<file path="config.mk">
export PLATFORM = asap7
export DESIGN_NAME = puf_eval_sequencer
export DESIGN_NICKNAME = d
export VERILOG_FILES = /design/src/rtl/puf_eval_sequencer.sv
export SDC_FILE = /design/constraint.sdc
export NUM_CORES = 1
export LEC_CHECK = 0
export BUFFER_PORTS_ARGS = -buffer_cell BUFx2_ASAP7_75t_R
export CAP_MARGIN = 10
export CORE_MARGIN = 1
export CORE_UTILIZATION = 50
export CORNER = BC
export DETAILED_ROUTE_END_ITERATION = 8
export GPL_TIMING_DRIVEN = 0
export PLACE_DENSITY = 0.87
export SLEW_MARGIN = 40
export SYNTH_ARGS = -nofsm -noshare
export SYNTH_HDL_FRONTEND = slang
export SYNTH_SLANG_ARGS = --single-unit
</file>
<file path="constraint.sdc">
# times in ps, capacitances in fF
create_clock -name clk -period 442 [get_ports clk]
set_input_delay 22.1 -clock clk [delete_from_list [all_inputs] [get_ports clk]]
set_output_delay 22.1 -clock clk [all_outputs]
set_load 5 [all_outputs]
</file>
<file path="src/rtl/puf_eval_sequencer.sv">
// Sequences PUF reset, trigger and settle for one or more evaluations of a latched challenge,
// then presents the majority-voted XOR response with a valid/ack handshake.
module puf_eval_sequencer #(
    parameter int unsigned CHALLENGE_WIDTH  = 64,
    parameter int unsigned PDL_CONFIG_WIDTH = 64,
    parameter int unsigned RESPONSE_WIDTH   = 6,
    parameter int unsigned RESET_CYCLES     = 2,
    parameter int unsigned SETTLE_CYCLES    = 15,
    parameter int unsigned REPEAT_WIDTH     = 8
) (
    input  logic                        clk,
    input  logic                        reset,
    input  logic                        start,
    input  logic [CHALLENGE_WIDTH-1:0]  challenge_in,
    input  logic [PDL_CONFIG_WIDTH-1:0] pdl_config_in,
    input  logic [REPEAT_WIDTH-1:0]     repeat_count,
    output logic                        busy,
    output logic [CHALLENGE_WIDTH-1:0]  puf_challenge,
    output logic [PDL_CONFIG_WIDTH-1:0] puf_pdl_config,
    output logic                        puf_trigger,
    output logic                        puf_reset,
    input  logic [RESPONSE_WIDTH-1:0]   puf_raw_response,
    input  logic                        puf_xor_response,
    output logic                        result_valid,
    input  logic                        result_ack,
    output logic [RESPONSE_WIDTH-1:0]   result_raw,
    output logic                        result_xor,
    output logic [REPEAT_WIDTH-1:0]     result_ones,
    output logic [REPEAT_WIDTH-1:0]     result_count
);

    localparam int unsigned TimerMax   = (RESET_CYCLES > SETTLE_CYCLES) ? RESET_CYCLES
                                                                       : SETTLE_CYCLES;
    localparam int unsigned TimerWidth = (TimerMax > 1) ? $clog2(TimerMax) : 1;

    typedef enum logic [2:0] {StIdle, StPrst, StArm, StSample, StDone} state_e;

    state_e                  state_q, state_d;
    logic [TimerWidth-1:0]   timer_q, timer_d;
    logic [REPEAT_WIDTH-1:0] reps_q;
    logic [REPEAT_WIDTH-1:0] ones_next, count_next;

    // result_ones/result_count double as the running accumulators.
    assign ones_next  = result_ones + REPEAT_WIDTH'(puf_xor_response);
    assign count_next = result_count + REPEAT_WIDTH'(1);

    always_comb begin
        state_d = state_q;
        timer_d = timer_q;
        case (state_q)
            StIdle: begin
                timer_d = '0;
                if (start) state_d = StPrst;
            end
            StPrst: begin
                if (timer_q == TimerWidth'(RESET_CYCLES - 1)) begin
                    state_d = StArm;
                    timer_d = '0;
                end else begin
                    timer_d = timer_q + TimerWidth'(1);
                end
            end
            StArm: begin
                if (timer_q == TimerWidth'(SETTLE_CYCLES - 1)) begin
                    state_d = StSample;
                    timer_d = '0;
                end else begin
                    timer_d = timer_q + TimerWidth'(1);
                end
            end
            StSample: begin
                timer_d = '0;
                state_d = (count_next == reps_q) ? StDone : StPrst;
            end
            StDone: begin
                if (result_ack) state_d = StIdle;
            end
            default: state_d = StIdle;
        endcase
    end

    always_ff @(posedge clk) begin
        if (reset) begin
            state_q        <= StIdle;
            timer_q        <= '0;
            reps_q         <= '0;
            busy           <= 1'b0;
            puf_trigger    <= 1'b0;
            puf_reset      <= 1'b1;
            result_valid   <= 1'b0;
            puf_challenge  <= '0;
            puf_pdl_config <= '0;
            result_raw     <= '0;
            result_xor     <= 1'b0;
            result_ones    <= '0;
            result_count   <= '0;
        end else begin
            state_q      <= state_d;
            timer_q      <= timer_d;
            // Outputs are registered from the next state so they align with state_q.
            busy         <= (state_d != StIdle);
            puf_trigger  <= (state_d == StArm);
            puf_reset    <= (state_d == StIdle) || (state_d == StPrst) || (state_d == StDone);
            result_valid <= (state_d == StDone);

            if (state_q == StIdle && start) begin
                puf_challenge  <= challenge_in;
                puf_pdl_config <= pdl_config_in;
                reps_q         <= (repeat_count == '0) ? REPEAT_WIDTH'(1) : repeat_count;
                result_ones    <= '0;
                result_count   <= '0;
                result_xor     <= 1'b0;
            end

            if (state_q == StSample) begin
                result_raw   <= puf_raw_response;
                result_ones  <= ones_next;
                result_count <= count_next;
                // Strict majority; a tie resolves to 0.
                result_xor   <= ({ones_next, 1'b0} > {1'b0, count_next});
            end
        end
    end

endmodule

</file>
==> impl_results.md, run 1 <==
- Area of the multi-input gates: 45.5 um^2
- Largest family of logic cells by synthesized area: compound AO/OA/AOI/OAI gates
- Slew @ Worst Pin: 49.1 ps
- Reg2Reg Setup Slack: 193 ps
- Hold Fails Final Rpt: 0
- DP Cell Count: 1236
- Arr. time, crit path: 305 ps
- Peak Freq: 4.01 GHz
- I/O Pins: 302
- Clock slew at reported path FFs: 17 ps
- RSZ-0062 raised after global routing: false
- GRT Total Usage: 14.1%
- Most frequent cell after synthesis: DFFHQNx1
- Syn avg cell area: 0.128 um^2
- ANT cells: 0
- Clock root buffer master: BUFx4
- Synth top cells by count: DFFHQNx1 (169), INVx1 (166), NAND2x1 (145), OA211x2 (145), BUFx2 (56)
- Gpl congestion: 0.590
- Setup violations, final: 0
- Max VDD drop: 3.23 mV
- Maxcap violations: 0
- # fillers: 782
- Clock group share of total power: 32.8%
- Critical Path End: puf_challenge[45]$_SDFFE_PP0P_
- Core area: 208 um^2
- Horiz. Die Dim: 16.6 um
- Top_reg_cell synth: DFFHQNx1
- Number of standard cells after synthesis: 830
- Worst setup path start: result_valid$_SDFF_PP0_
- Worst r2r src: result_valid$_SDFF_PP0_
- Worst Path Required: 498 ps
- Initial Util: 51.2%
- Worst hold path class: in -> reg
- Max clock buf depth: 2
- Placed inst area: 131 um^2
- Register area share after synthesis: 46.3%
- Design area: 159 um^2
- Crit. End Element: flop
- R2R depth: 7
- Switching Share: 31.4%
- 1st-iter DRT viols: 208
- Post-synthesis register bit count: 169
- DRC viols: 0
- Setup bufs post-CTS: 0
- Total routed wirelength: 3370 um
- Leak: 98.2 nW
- Post-layout minimum cycle time: 249 ps
- Nature of the critical path startpoint: flop
- Share of layout cells above drive strength 1: 61.4%
- Num rows: 53
- Area leader, netlist: DFFHQNx1
- DR WL/cell: 2.16 um
- Port Buffer Count: 300
- Critical path class: reg -> reg
- Total power divided by cell area: 10100 mW/mm^2
- Final Max Tran Viols: 0
- Via count: 10400
- Crit-path max FO: 10
- GR Overflow Total: 0
- Comb pwr share: 25.2%
- Area Overhead vs Synth: 49.3%
- TritonRoute pass-1 iters: 6
- Yosys cell types: 28
- Ys Warns: 1
- Max Used Layer: M7
- Syn nets: 977
- Adder-Cell Fraction of Synth Area: 0%
- Final-stage net count: 1590
- Vias in the first global route: 9695
- H-tree levels: 4
- Final worst path period share: 56.4%
- CTS tree: done
- Flop pwr share: 42.0%
- Psw: 0.000505 W
- Overall power: 0.00161 W
- XOR/XNOR share of the synthesized area: 3.48%
- Layout Skew: 5.36 ps
- Die area: 275 um^2
- Largest net degree at the start of global routing: 17
- M2 wire length: 1090 um
- Area contributors post-synth: DFFHQNx1 (46%), OA211x2 (16%), NAND2x1 (12%)
- Vias/cell: 6.67
- Cts bufs inserted: 17
- Worst skew pair latency: 64 ps
- DIE HEIGHT: 16.6 um
- Top-area cell type share of the netlist area: 46.3%
- Setup TNS: 0 ps
- Compound-Gate Fraction of Synth Area: 19.8%
- M4 wire len: 358 um
- Global-route wire length before repair: 5030 um
- Internal power: 0.00110 W
- Clock sink total: 169
- Min-delay src: challenge_in[50]
- Status: complete, no violations
- Post-route ant nets: 0
- Post-DP HPWL: 2080 um
- Sequential cell area: 49.3 um^2
- Post-synthesis simple-gate area fraction: 19.5%
- Synth Cell Area: 106 um^2
- Layout Cells excl Fill: 1561
- Relative slew slack: 84.7%
- Worst r2r dst: puf_challenge[45]$_SDFFE_PP0P_
- M3 routed WL: 1710 um
- Asr flop ratio synth: 0%
[stage by stage]
| stage | hold WS [ps] | util, % | setup WS [ps] |
|---|---|---|---|
| floorplan | 31.8 | - | 209 |
| global route | -0.892 | 76.4 | 188 |
| detailed placement | 44.6 | 63.2 | 195 |
| finish | 0.661 | 76.4 | 193 |
| global placement | 44.5 | 63.2 | 200 |
| CTS | -21.1 | 75.0 | 197 |
[routing by layer]
| metal | vias to the layer above | GRT usage, % |
|---|---|---|
| M7 | - | 0.103 |
| M6 | 2 | 0.0454 |
| M5 | 2 | 5.74 |
| M4 | 217 | 3.70 |
| M3 | 904 | 30.1 |
| M2 | 5370 | 29.0 |
| M1 | 3911 | - |
[placed cells by master, fill, tap and decap left out, types with 2 or more instances in the layout]
cell	instances
INVx3	3
AOI21x1	4
AND2x2	16
BUFx4f	3
OR5x1	2
OA211x2	145
XNOR2x2	19
AO21x1	8
OR3x1	11
OR4x1	8
NAND2x1	145
AND3x1	15
OR2x2	9
INVx5	3
OAI22x1	6
OA21x2	16
DFFHQNx1	169
BUFx10	16
OAI21x1	2
CKINVDCx5p33	2
NOR2x1	12
INVx1	166
XOR2x2	3
BUFx2	650
INVx6	2
AND4x1	8
AND5x1	2
[sequential cells by signal (all words and copies together) (netlist names), 2 cells and up]
| name | count |
|---|---|
| puf_pdl_config | 64 |
| reps_q | 8 |
| state_q | 2 |
| timer_q | 4 |
| result_raw | 6 |
| result_count | 8 |
| result_ones | 8 |
| puf_challenge | 64 |
[repair_timing]
action                                 CTS  global route
hold buffers                           254            40
gates resized for setup                  0             0
endpoints found under the hold margin  152            34
[cells by family (layout without fill, tap and decap cells)]
kind of cell,Yosys count,count (layout)
AOI/OAI and AO/OA,183,183
xor gates and xnor gates,23,23
buffers and inverters,224,849
DFF,169,169
and+or+nand+nor,231,231
[worst min path at each step]
stage / end / cells past startpoint / slack [ps]
after floorplan: state_q[1]$_SDFF_PP0_ / 2 / 32
after global placement: puf_challenge[33]$_SDFFE_PP0P_ / 2 / 44
after detailed placement: puf_challenge[19]$_SDFFE_PP0P_ / 2 / 45
after CTS: puf_pdl_config[63]$_SDFFE_PP0P_ / 2 / -21
after global routing: puf_challenge[50]$_SDFFE_PP0P_ / 4 / -0.9
final: puf_challenge[50]$_SDFFE_PP0P_ / 4 / 0.7
[power by group through the flow]
stage          logic (W)  registers [W]  clock network [W]
5_1_grt         0.000418       0.000678           0.000543
4_1_cts         0.000388       0.000674           0.000526
6_report        0.000405       0.000676           0.000527
3_3_place_gp    0.000334       0.000691                  0
3_5_place_dp    0.000337       0.000691                  0
2_1_floorplan   0.000238       0.000688                  0
[layout make-up]
type / count / area share, %
sequential: 169 / 31.0
multi-input combinational: 437 / 28.7
timing repair buffer: 594 / 27.3
inverter: 166 / 4.57
buffer: 58 / 2.72
clock buffer: 19 / 2.47
tap: 106 / 1.95
clock inverter: 12 / 1.30
[worst max-delay path, cell delays in order, from the launching register on]
cell and delay [ps]:
DFFHQNx1 51, INVx1 27, OR4x1 31, BUFx2 23, BUFx2 31, BUFx2 36
NAND2x1 16, OA211x2 22
No activity file was read; power rests on OpenSTA's default activity.
==> inputs of run 2 (changes only) <==
==> constraint.sdc (replaced) <==
# times in ps, capacitances in fF
create_clock -name clk -period 255 [get_ports clk]
set_input_delay 12.75 -clock clk [delete_from_list [all_inputs] [get_ports clk]]
set_output_delay 12.75 -clock clk [all_outputs]
set_load 5 [all_outputs]
==> run 2 against run 1 <==
  * Wire length up 20%
  * Sequential power up 75%
  * Via count up 11%
  * Core utilization up 4.8 points
  * Flip-flop and latch count unchanged
  * Clock skew up 2.5 ps
  * Die area unchanged
  * Combinational power up 96%
==> impl_results.md, run 2 (synthesis results as in run 1) <==
- Cts bufs inserted: 17
- Final worst path period share: 96.9%
- 1st-iter DRT viols: 169
- Leak: 105 nW
- Nature of the critical path startpoint: flop
- Die area: 275 um^2
- Core area: 208 um^2
- Final Max Tran Viols: 0
- Critical path class: reg -> reg
- DP Cell Count: 1236
- Clock sink total: 169
- Layout Skew: 7.86 ps
- Internal power: 0.00197 W
- Clock root buffer master: BUFx4
- Comb pwr share: 27.4%
- Clock slew at reported path FFs: 17 ps
- Slowest CP cell: DFFHQNx1
- Largest net degree at the start of global routing: 17
- Worst Path Required: 311 ps
- Vias in the first global route: 9893
- Peak Freq: 4.05 GHz
- Switching Share: 32.1%
- Post-DP HPWL: 2080 um
- Gpl congestion: 0.590
- Worst skew pair latency: 66 ps
- Final-stage net count: 1726
- Port Buffer Count: 300
- GRT Total Usage: 14.8%
- CTS tree: done
- Vias/cell: 6.80
- Global-route wire length before repair: 5200 um
- Num rows: 53
- CP peak stage delay: 53 ps
- Hold Fails Final Rpt: 0
- ANT cells: 0
- TritonRoute pass-1 iters: 7
- Crit-path max FO: 10
- I/O Pins: 302
- Total routed wirelength: 4030 um
- Max clock buf depth: 2
- Initial Util: 51.2%
- RSZ-0062 raised after global routing: false
- Relative slew slack: 84.6%
- Share of layout cells above drive strength 1: 64.7%
- Setup bufs post-CTS: 0
- Status: complete, no violations
- Maxcap violations: 0
- Total power divided by cell area: 17200 mW/mm^2
- Post-layout minimum cycle time: 247 ps
- Max VDD drop: 6.26 mV
- Setup violations, final: 0
- Crit path top cell by count: BUFx2
- Via count: 11500
- Crit. End Element: flop
- Crit path cell chain: INVx2 -> OR4x1 -> BUFx2 -> BUFx2 -> BUFx2 -> NAND2x1 -> OA211x2 -> BUFx2
- Psw: 0.000930 W
- Clock group share of total power: 32.1%
- H-tree levels: 4
- DRC viols: 0
- Layout Cells excl Fill: 1697
- Flop pwr share: 40.5%
- GR Overflow Total: 0
- Post-route ant nets: 0
- Leading cell types in the layout, fill and taps excluded: BUFx2 (777), DFFHQNx1 (169), INVx1 (165)
- DR WL/cell: 2.37 um
- Worst hold path class: in -> reg
- Area Overhead vs Synth: 58.7%
- DIE HEIGHT: 16.6 um
- Horiz. Die Dim: 16.6 um
- Arr. time, crit path: 303 ps
- Commonest non-fill, non-tap cell in the layout: BUFx2
- Setup TNS: 0 ps
- Largest registers: puf_challenge (64), puf_pdl_config (64)
- Slew @ Worst Pin: 49.4 ps
-- run 2: final cells by class --
type                       count  area (um^2)
timing repair buffer         730         53.2
sequential                   169         49.3
multi-input combinational    437         45.5
fill                         720         39.1
inverter                     166         7.28
buffer                        58         4.45
clock buffer                  19         3.92
tap                          106         3.09
clock inverter                12         2.07
-- run 2: worst max-delay path, delay by kind of cell, from the launching register on --
family | cells | cell delay (ps)
flip-flops | 1 | 53
AND/OR/NAND/NOR | 2 | 40
AO/OA/AOI/OAI | 1 | 20
buffers and inverters | 5 | 120
-- run 2: path summary, 6_finish.rpt --
path                                               from                             end  slack [ps]  cells past startpoint
worst max-delay path            result_valid$_SDFF_PP0_  puf_pdl_config[4]$_SDFFE_PP0P_           8                      8
worst min-delay path                   challenge_in[58]  puf_challenge[58]$_SDFFE_PP0P_           2                      5
worst max register to register  result_valid$_SDFF_PP0_  puf_pdl_config[4]$_SDFFE_PP0P_           8                      8
worst min register to register  timer_q[0]$_SDFFE_PP0P_         timer_q[1]$_SDFFE_PP0P_          50                      2
-- run 2: power by group through the flow --
stage	Sequential (W)	Combinational [W]	Clock [W]
after floorplan	0.00119	0.000413	0
after global placement	0.00120	0.000580	0
after CTS	0.00117	0.000689	0.000912
final	0.00118	0.000794	0.000930
after global routing	0.00118	0.000812	0.000947
after detailed placement	0.00120	0.000584	0
-- run 2: per-layer routing --
| metal | vias to the layer above | track usage (%) | wire length [um] |
|---|---|---|---|
| M7 | - | 0 | 0 |
| M6 | 0 | 0 | 0 |
| M5 | 2 | 6.26 | 236 |
| M4 | 247 | 4.04 | 483 |
| M3 | 1180 | 31.5 | 2130 |
| M2 | 5930 | 29.9 | 1180 |
| M1 | 4183 | - | - |
-- run 2: metrics by stage --
| stage | hold WS (ps) | util (%) | total power [W] | setup WS [ps] | cell area (um^2) |
|---|---|---|---|---|---|
| final | 2.03 | 81.2 | 0.00290 | 7.88 | 169 |
| after global routing | 1.74 | 81.2 | 0.00294 | 1.25 | 169 |
| after CTS | -31.0 | 75.0 | 0.00277 | 2.60 | 156 |
| after detailed placement | 35.3 | 63.2 | 0.00178 | 8.17 | 131 |
| after global placement | 35.1 | 63.2 | 0.00178 | 12.6 | 131 |
| after floorplan | 22.4 | - | 0.00161 | 22.2 | 106 |
-- run 2: repair_timing --
| item | in CTS | in global routing |
|---|---|---|
| endpoints found under the setup margin | 0 | 49 |
| endpoints found under the hold margin | 152 | 90 |
| hold buffers | 256 | 174 |
| resized for setup | 0 | 10 |
==> inputs of run 3 (changes only) <==
--- a/config.mk
+++ b/config.mk
@@ -5,7 +5,7 @@
 export SDC_FILE = /design/constraint.sdc
 export NUM_CORES = 1
 export LEC_CHECK = 0
-export BUFFER_PORTS_ARGS = -buffer_cell BUFx2_ASAP7_75t_R
+export BUFFER_PORTS_ARGS = -buffer_cell BUFx4_ASAP7_75t_R
 export CAP_MARGIN = 10
 export CORE_MARGIN = 1
 export CORE_UTILIZATION = 50
==> run 3 against run 2 <==
  * Setup slack lost 5.7 ps
  * Cell count is 0.47% lower
  * Critical endpoint is now puf_pdl_config[3]$_SDFFE_PP0P_
  * Core utilization up 4.4 points
  * Design area rose by 5.5%
  * Power is 7.6% higher
  * Largest cell class unchanged
==> impl_results.md, run 3 (synthesis results as in run 1) <==
- Max clock buf depth: 2
- Psw: 0.000962 W
- Crit-path max FO: 10
- Commonest non-fill, non-tap cell in the layout: BUFx2
- CTS tree: done
- Design area: 178 um^2
- Via count: 11700
- I/O Pins: 302
- Setup TNS: 0 ps
- Comb pwr share: 28.2%
- Clock group share of total power: 34.1%
- Share of layout cells above drive strength 1: 64.6%
- Switching Share: 30.8%
- Peak Freq: 3.95 GHz
- H-tree levels: 4
- Initial Util: 51.2%
- Final Max Tran Viols: 0
- Core area: 208 um^2
- Worst skew pair latency: 66 ps
- Final worst path period share: 99.2%
- M3 routed WL: 2290 um
- Slew @ Worst Pin: 49.4 ps
- Horiz. Die Dim: 16.6 um
- Maxcap violations: 0
- Clock slew at reported path FFs: 14 ps
- Setup bufs post-CTS: 0
- Max VDD drop: 6.57 mV
- Critical path class: reg -> reg
- Worst hold path class: in -> reg
- Sequential cell area: 49.3 um^2
- Max Used Layer: M7
- Clock root buffer master: BUFx4
- Port Buffer Count: 300
- Global-route wire length before repair: 5280 um
- Arr. time, crit path: 307 ps
- Final-stage net count: 1717
- Layout Skew: 6.66 ps
- GRT Total Usage: 15.1%
- Hold Fails Final Rpt: 0
- TritonRoute pass-1 iters: 4
- Leak: 115 nW
- Worst Path Required: 309 ps
- Nature of the critical path startpoint: flop
- DRC viols: 0
- Total routed wirelength: 4260 um
- Vias in the first global route: 9928
- DIE HEIGHT: 16.6 um
- Placed inst area: 140 um^2
- Crit. End Element: flop
- Gpl congestion: 0.580
- Flop pwr share: 37.7%
- Num rows: 53
- Area of the multi-input gates: 45.5 um^2
- Vias/cell: 6.94
- Total power divided by cell area: 17500 mW/mm^2
- DR WL/cell: 2.52 um
- M2 wire length: 1240 um
- # fillers: 658
- ANT cells: 0
- Internal power: 0.00216 W
- M4 wire len: 512 um
- Post-layout minimum cycle time: 253 ps
- Leading cell types in the layout, fill and taps excluded: BUFx2 (470), BUFx4 (301), DFFHQNx1 (169)
- Post-route ant nets: 0
- Post-DP HPWL: 2110 um
- Setup violations, final: 0
- Status: complete, no violations
- Largest registers: puf_challenge (64), puf_pdl_config (64)
- Clock sink total: 169
- Die area: 275 um^2
- 1st-iter DRT viols: 222
- Largest net degree at the start of global routing: 18
- Relative slew slack: 84.6%
- Area Overhead vs Synth: 67.4%
- GR Overflow Total: 0
- Cts bufs inserted: 17
## run 3: cell types whose count changed in the layout (fill, tap and decap cells not counted)
cell,change
CKINVDCx10,+1
BUFx2,-307
INVx3,-2
INVx5,-3
INVx6,+3
BUFx24,+2
CKINVDCx6p67,+2
CKINVDCx8,-1
BUFx3,-2
CKINVDCx5p33,-1
BUFx4,+300
## run 3: worst paths after layout
path,startpoint,to,slack [ps],cells past startpoint
max,result_valid$_SDFF_PP0_,puf_pdl_config[3]$_SDFFE_PP0P_,2,8
min,puf_raw_response[3],result_raw[3]$_SDFFE_PP0P_,1,4
max reg2reg,result_valid$_SDFF_PP0_,puf_pdl_config[3]$_SDFFE_PP0P_,2,8
min reg2reg,timer_q[0]$_SDFFE_PP0P_,timer_q[1]$_SDFFE_PP0P_,47,2
## run 3: what timing repair did
| item | in CTS | in global routing |
|---|---|---|
| hold buffers | 255 | 166 |
| endpoints found under the setup margin | 0 | 70 |
| hold endpoints to repair | 152 | 70 |
| resized for setup | 0 | 8 |
## run 3: final cells by class
| class | instances | area share [%] |
|---|---|---|
| Clock buffer | 21 | 2.69 |
| Timing Repair Buffer | 721 | 34.4 |
| Inverter | 166 | 4.09 |
| Buffer | 58 | 2.48 |
| Multi-Input combinational cell | 437 | 25.6 |
| Tap cell | 106 | 1.74 |
| Sequential cell | 169 | 27.7 |
| Clock inverter | 11 | 1.33 |
## run 3: metal layers
| metal | global-route usage (%) | up-vias |
|---|---|---|
| M7 | 0 | - |
| M6 | 0 | 4 |
| M5 | 5.97 | 4 |
| M4 | 5.66 | 262 |
| M3 | 32.3 | 1201 |
| M2 | 29.6 | 6086 |
| M1 | - | 4165 |
## run 3: worst max-delay path, cell delays in order, from the launching register on
cell and delay, ps:
DFFHQNx1 54, INVx2 19, OR4x1 26, BUFx2 23, BUFx2 32, BUFx2 36
NAND2x1 14, OA211x2 21, BUFx2 13
## run 3: metrics by stage
stage | power (W) | util [%] | cells | setup WS, ps | hold slack (ps)
finish | 0.00312 | 85.6 | 1689 | 2.14 | 1.26
global route | 0.00316 | 85.6 | 1689 | -3.75 | -1.53
CTS | 0.00298 | 79.8 | 1523 | 2.94 | -26.4
detailed placement | 0.00186 | 67.4 | 1236 | 10.2 | 40.7
global placement | 0.00186 | 67.4 | 1236 | 12.0 | 40.6
floorplan | 0.00161 | - | 830 | 22.2 | 22.4
## run 3: power groups by stage
stage	sequential [W]	clock, W	combinational (W)
2_1_floorplan	0.00119	0	0.000413
5_1_grt	0.00118	0.00108	0.000900
6_report	0.00118	0.00106	0.000881
3_5_place_dp	0.00120	0	0.000663
3_3_place_gp	0.00120	0	0.000658
4_1_cts	0.00117	0.00104	0.000770
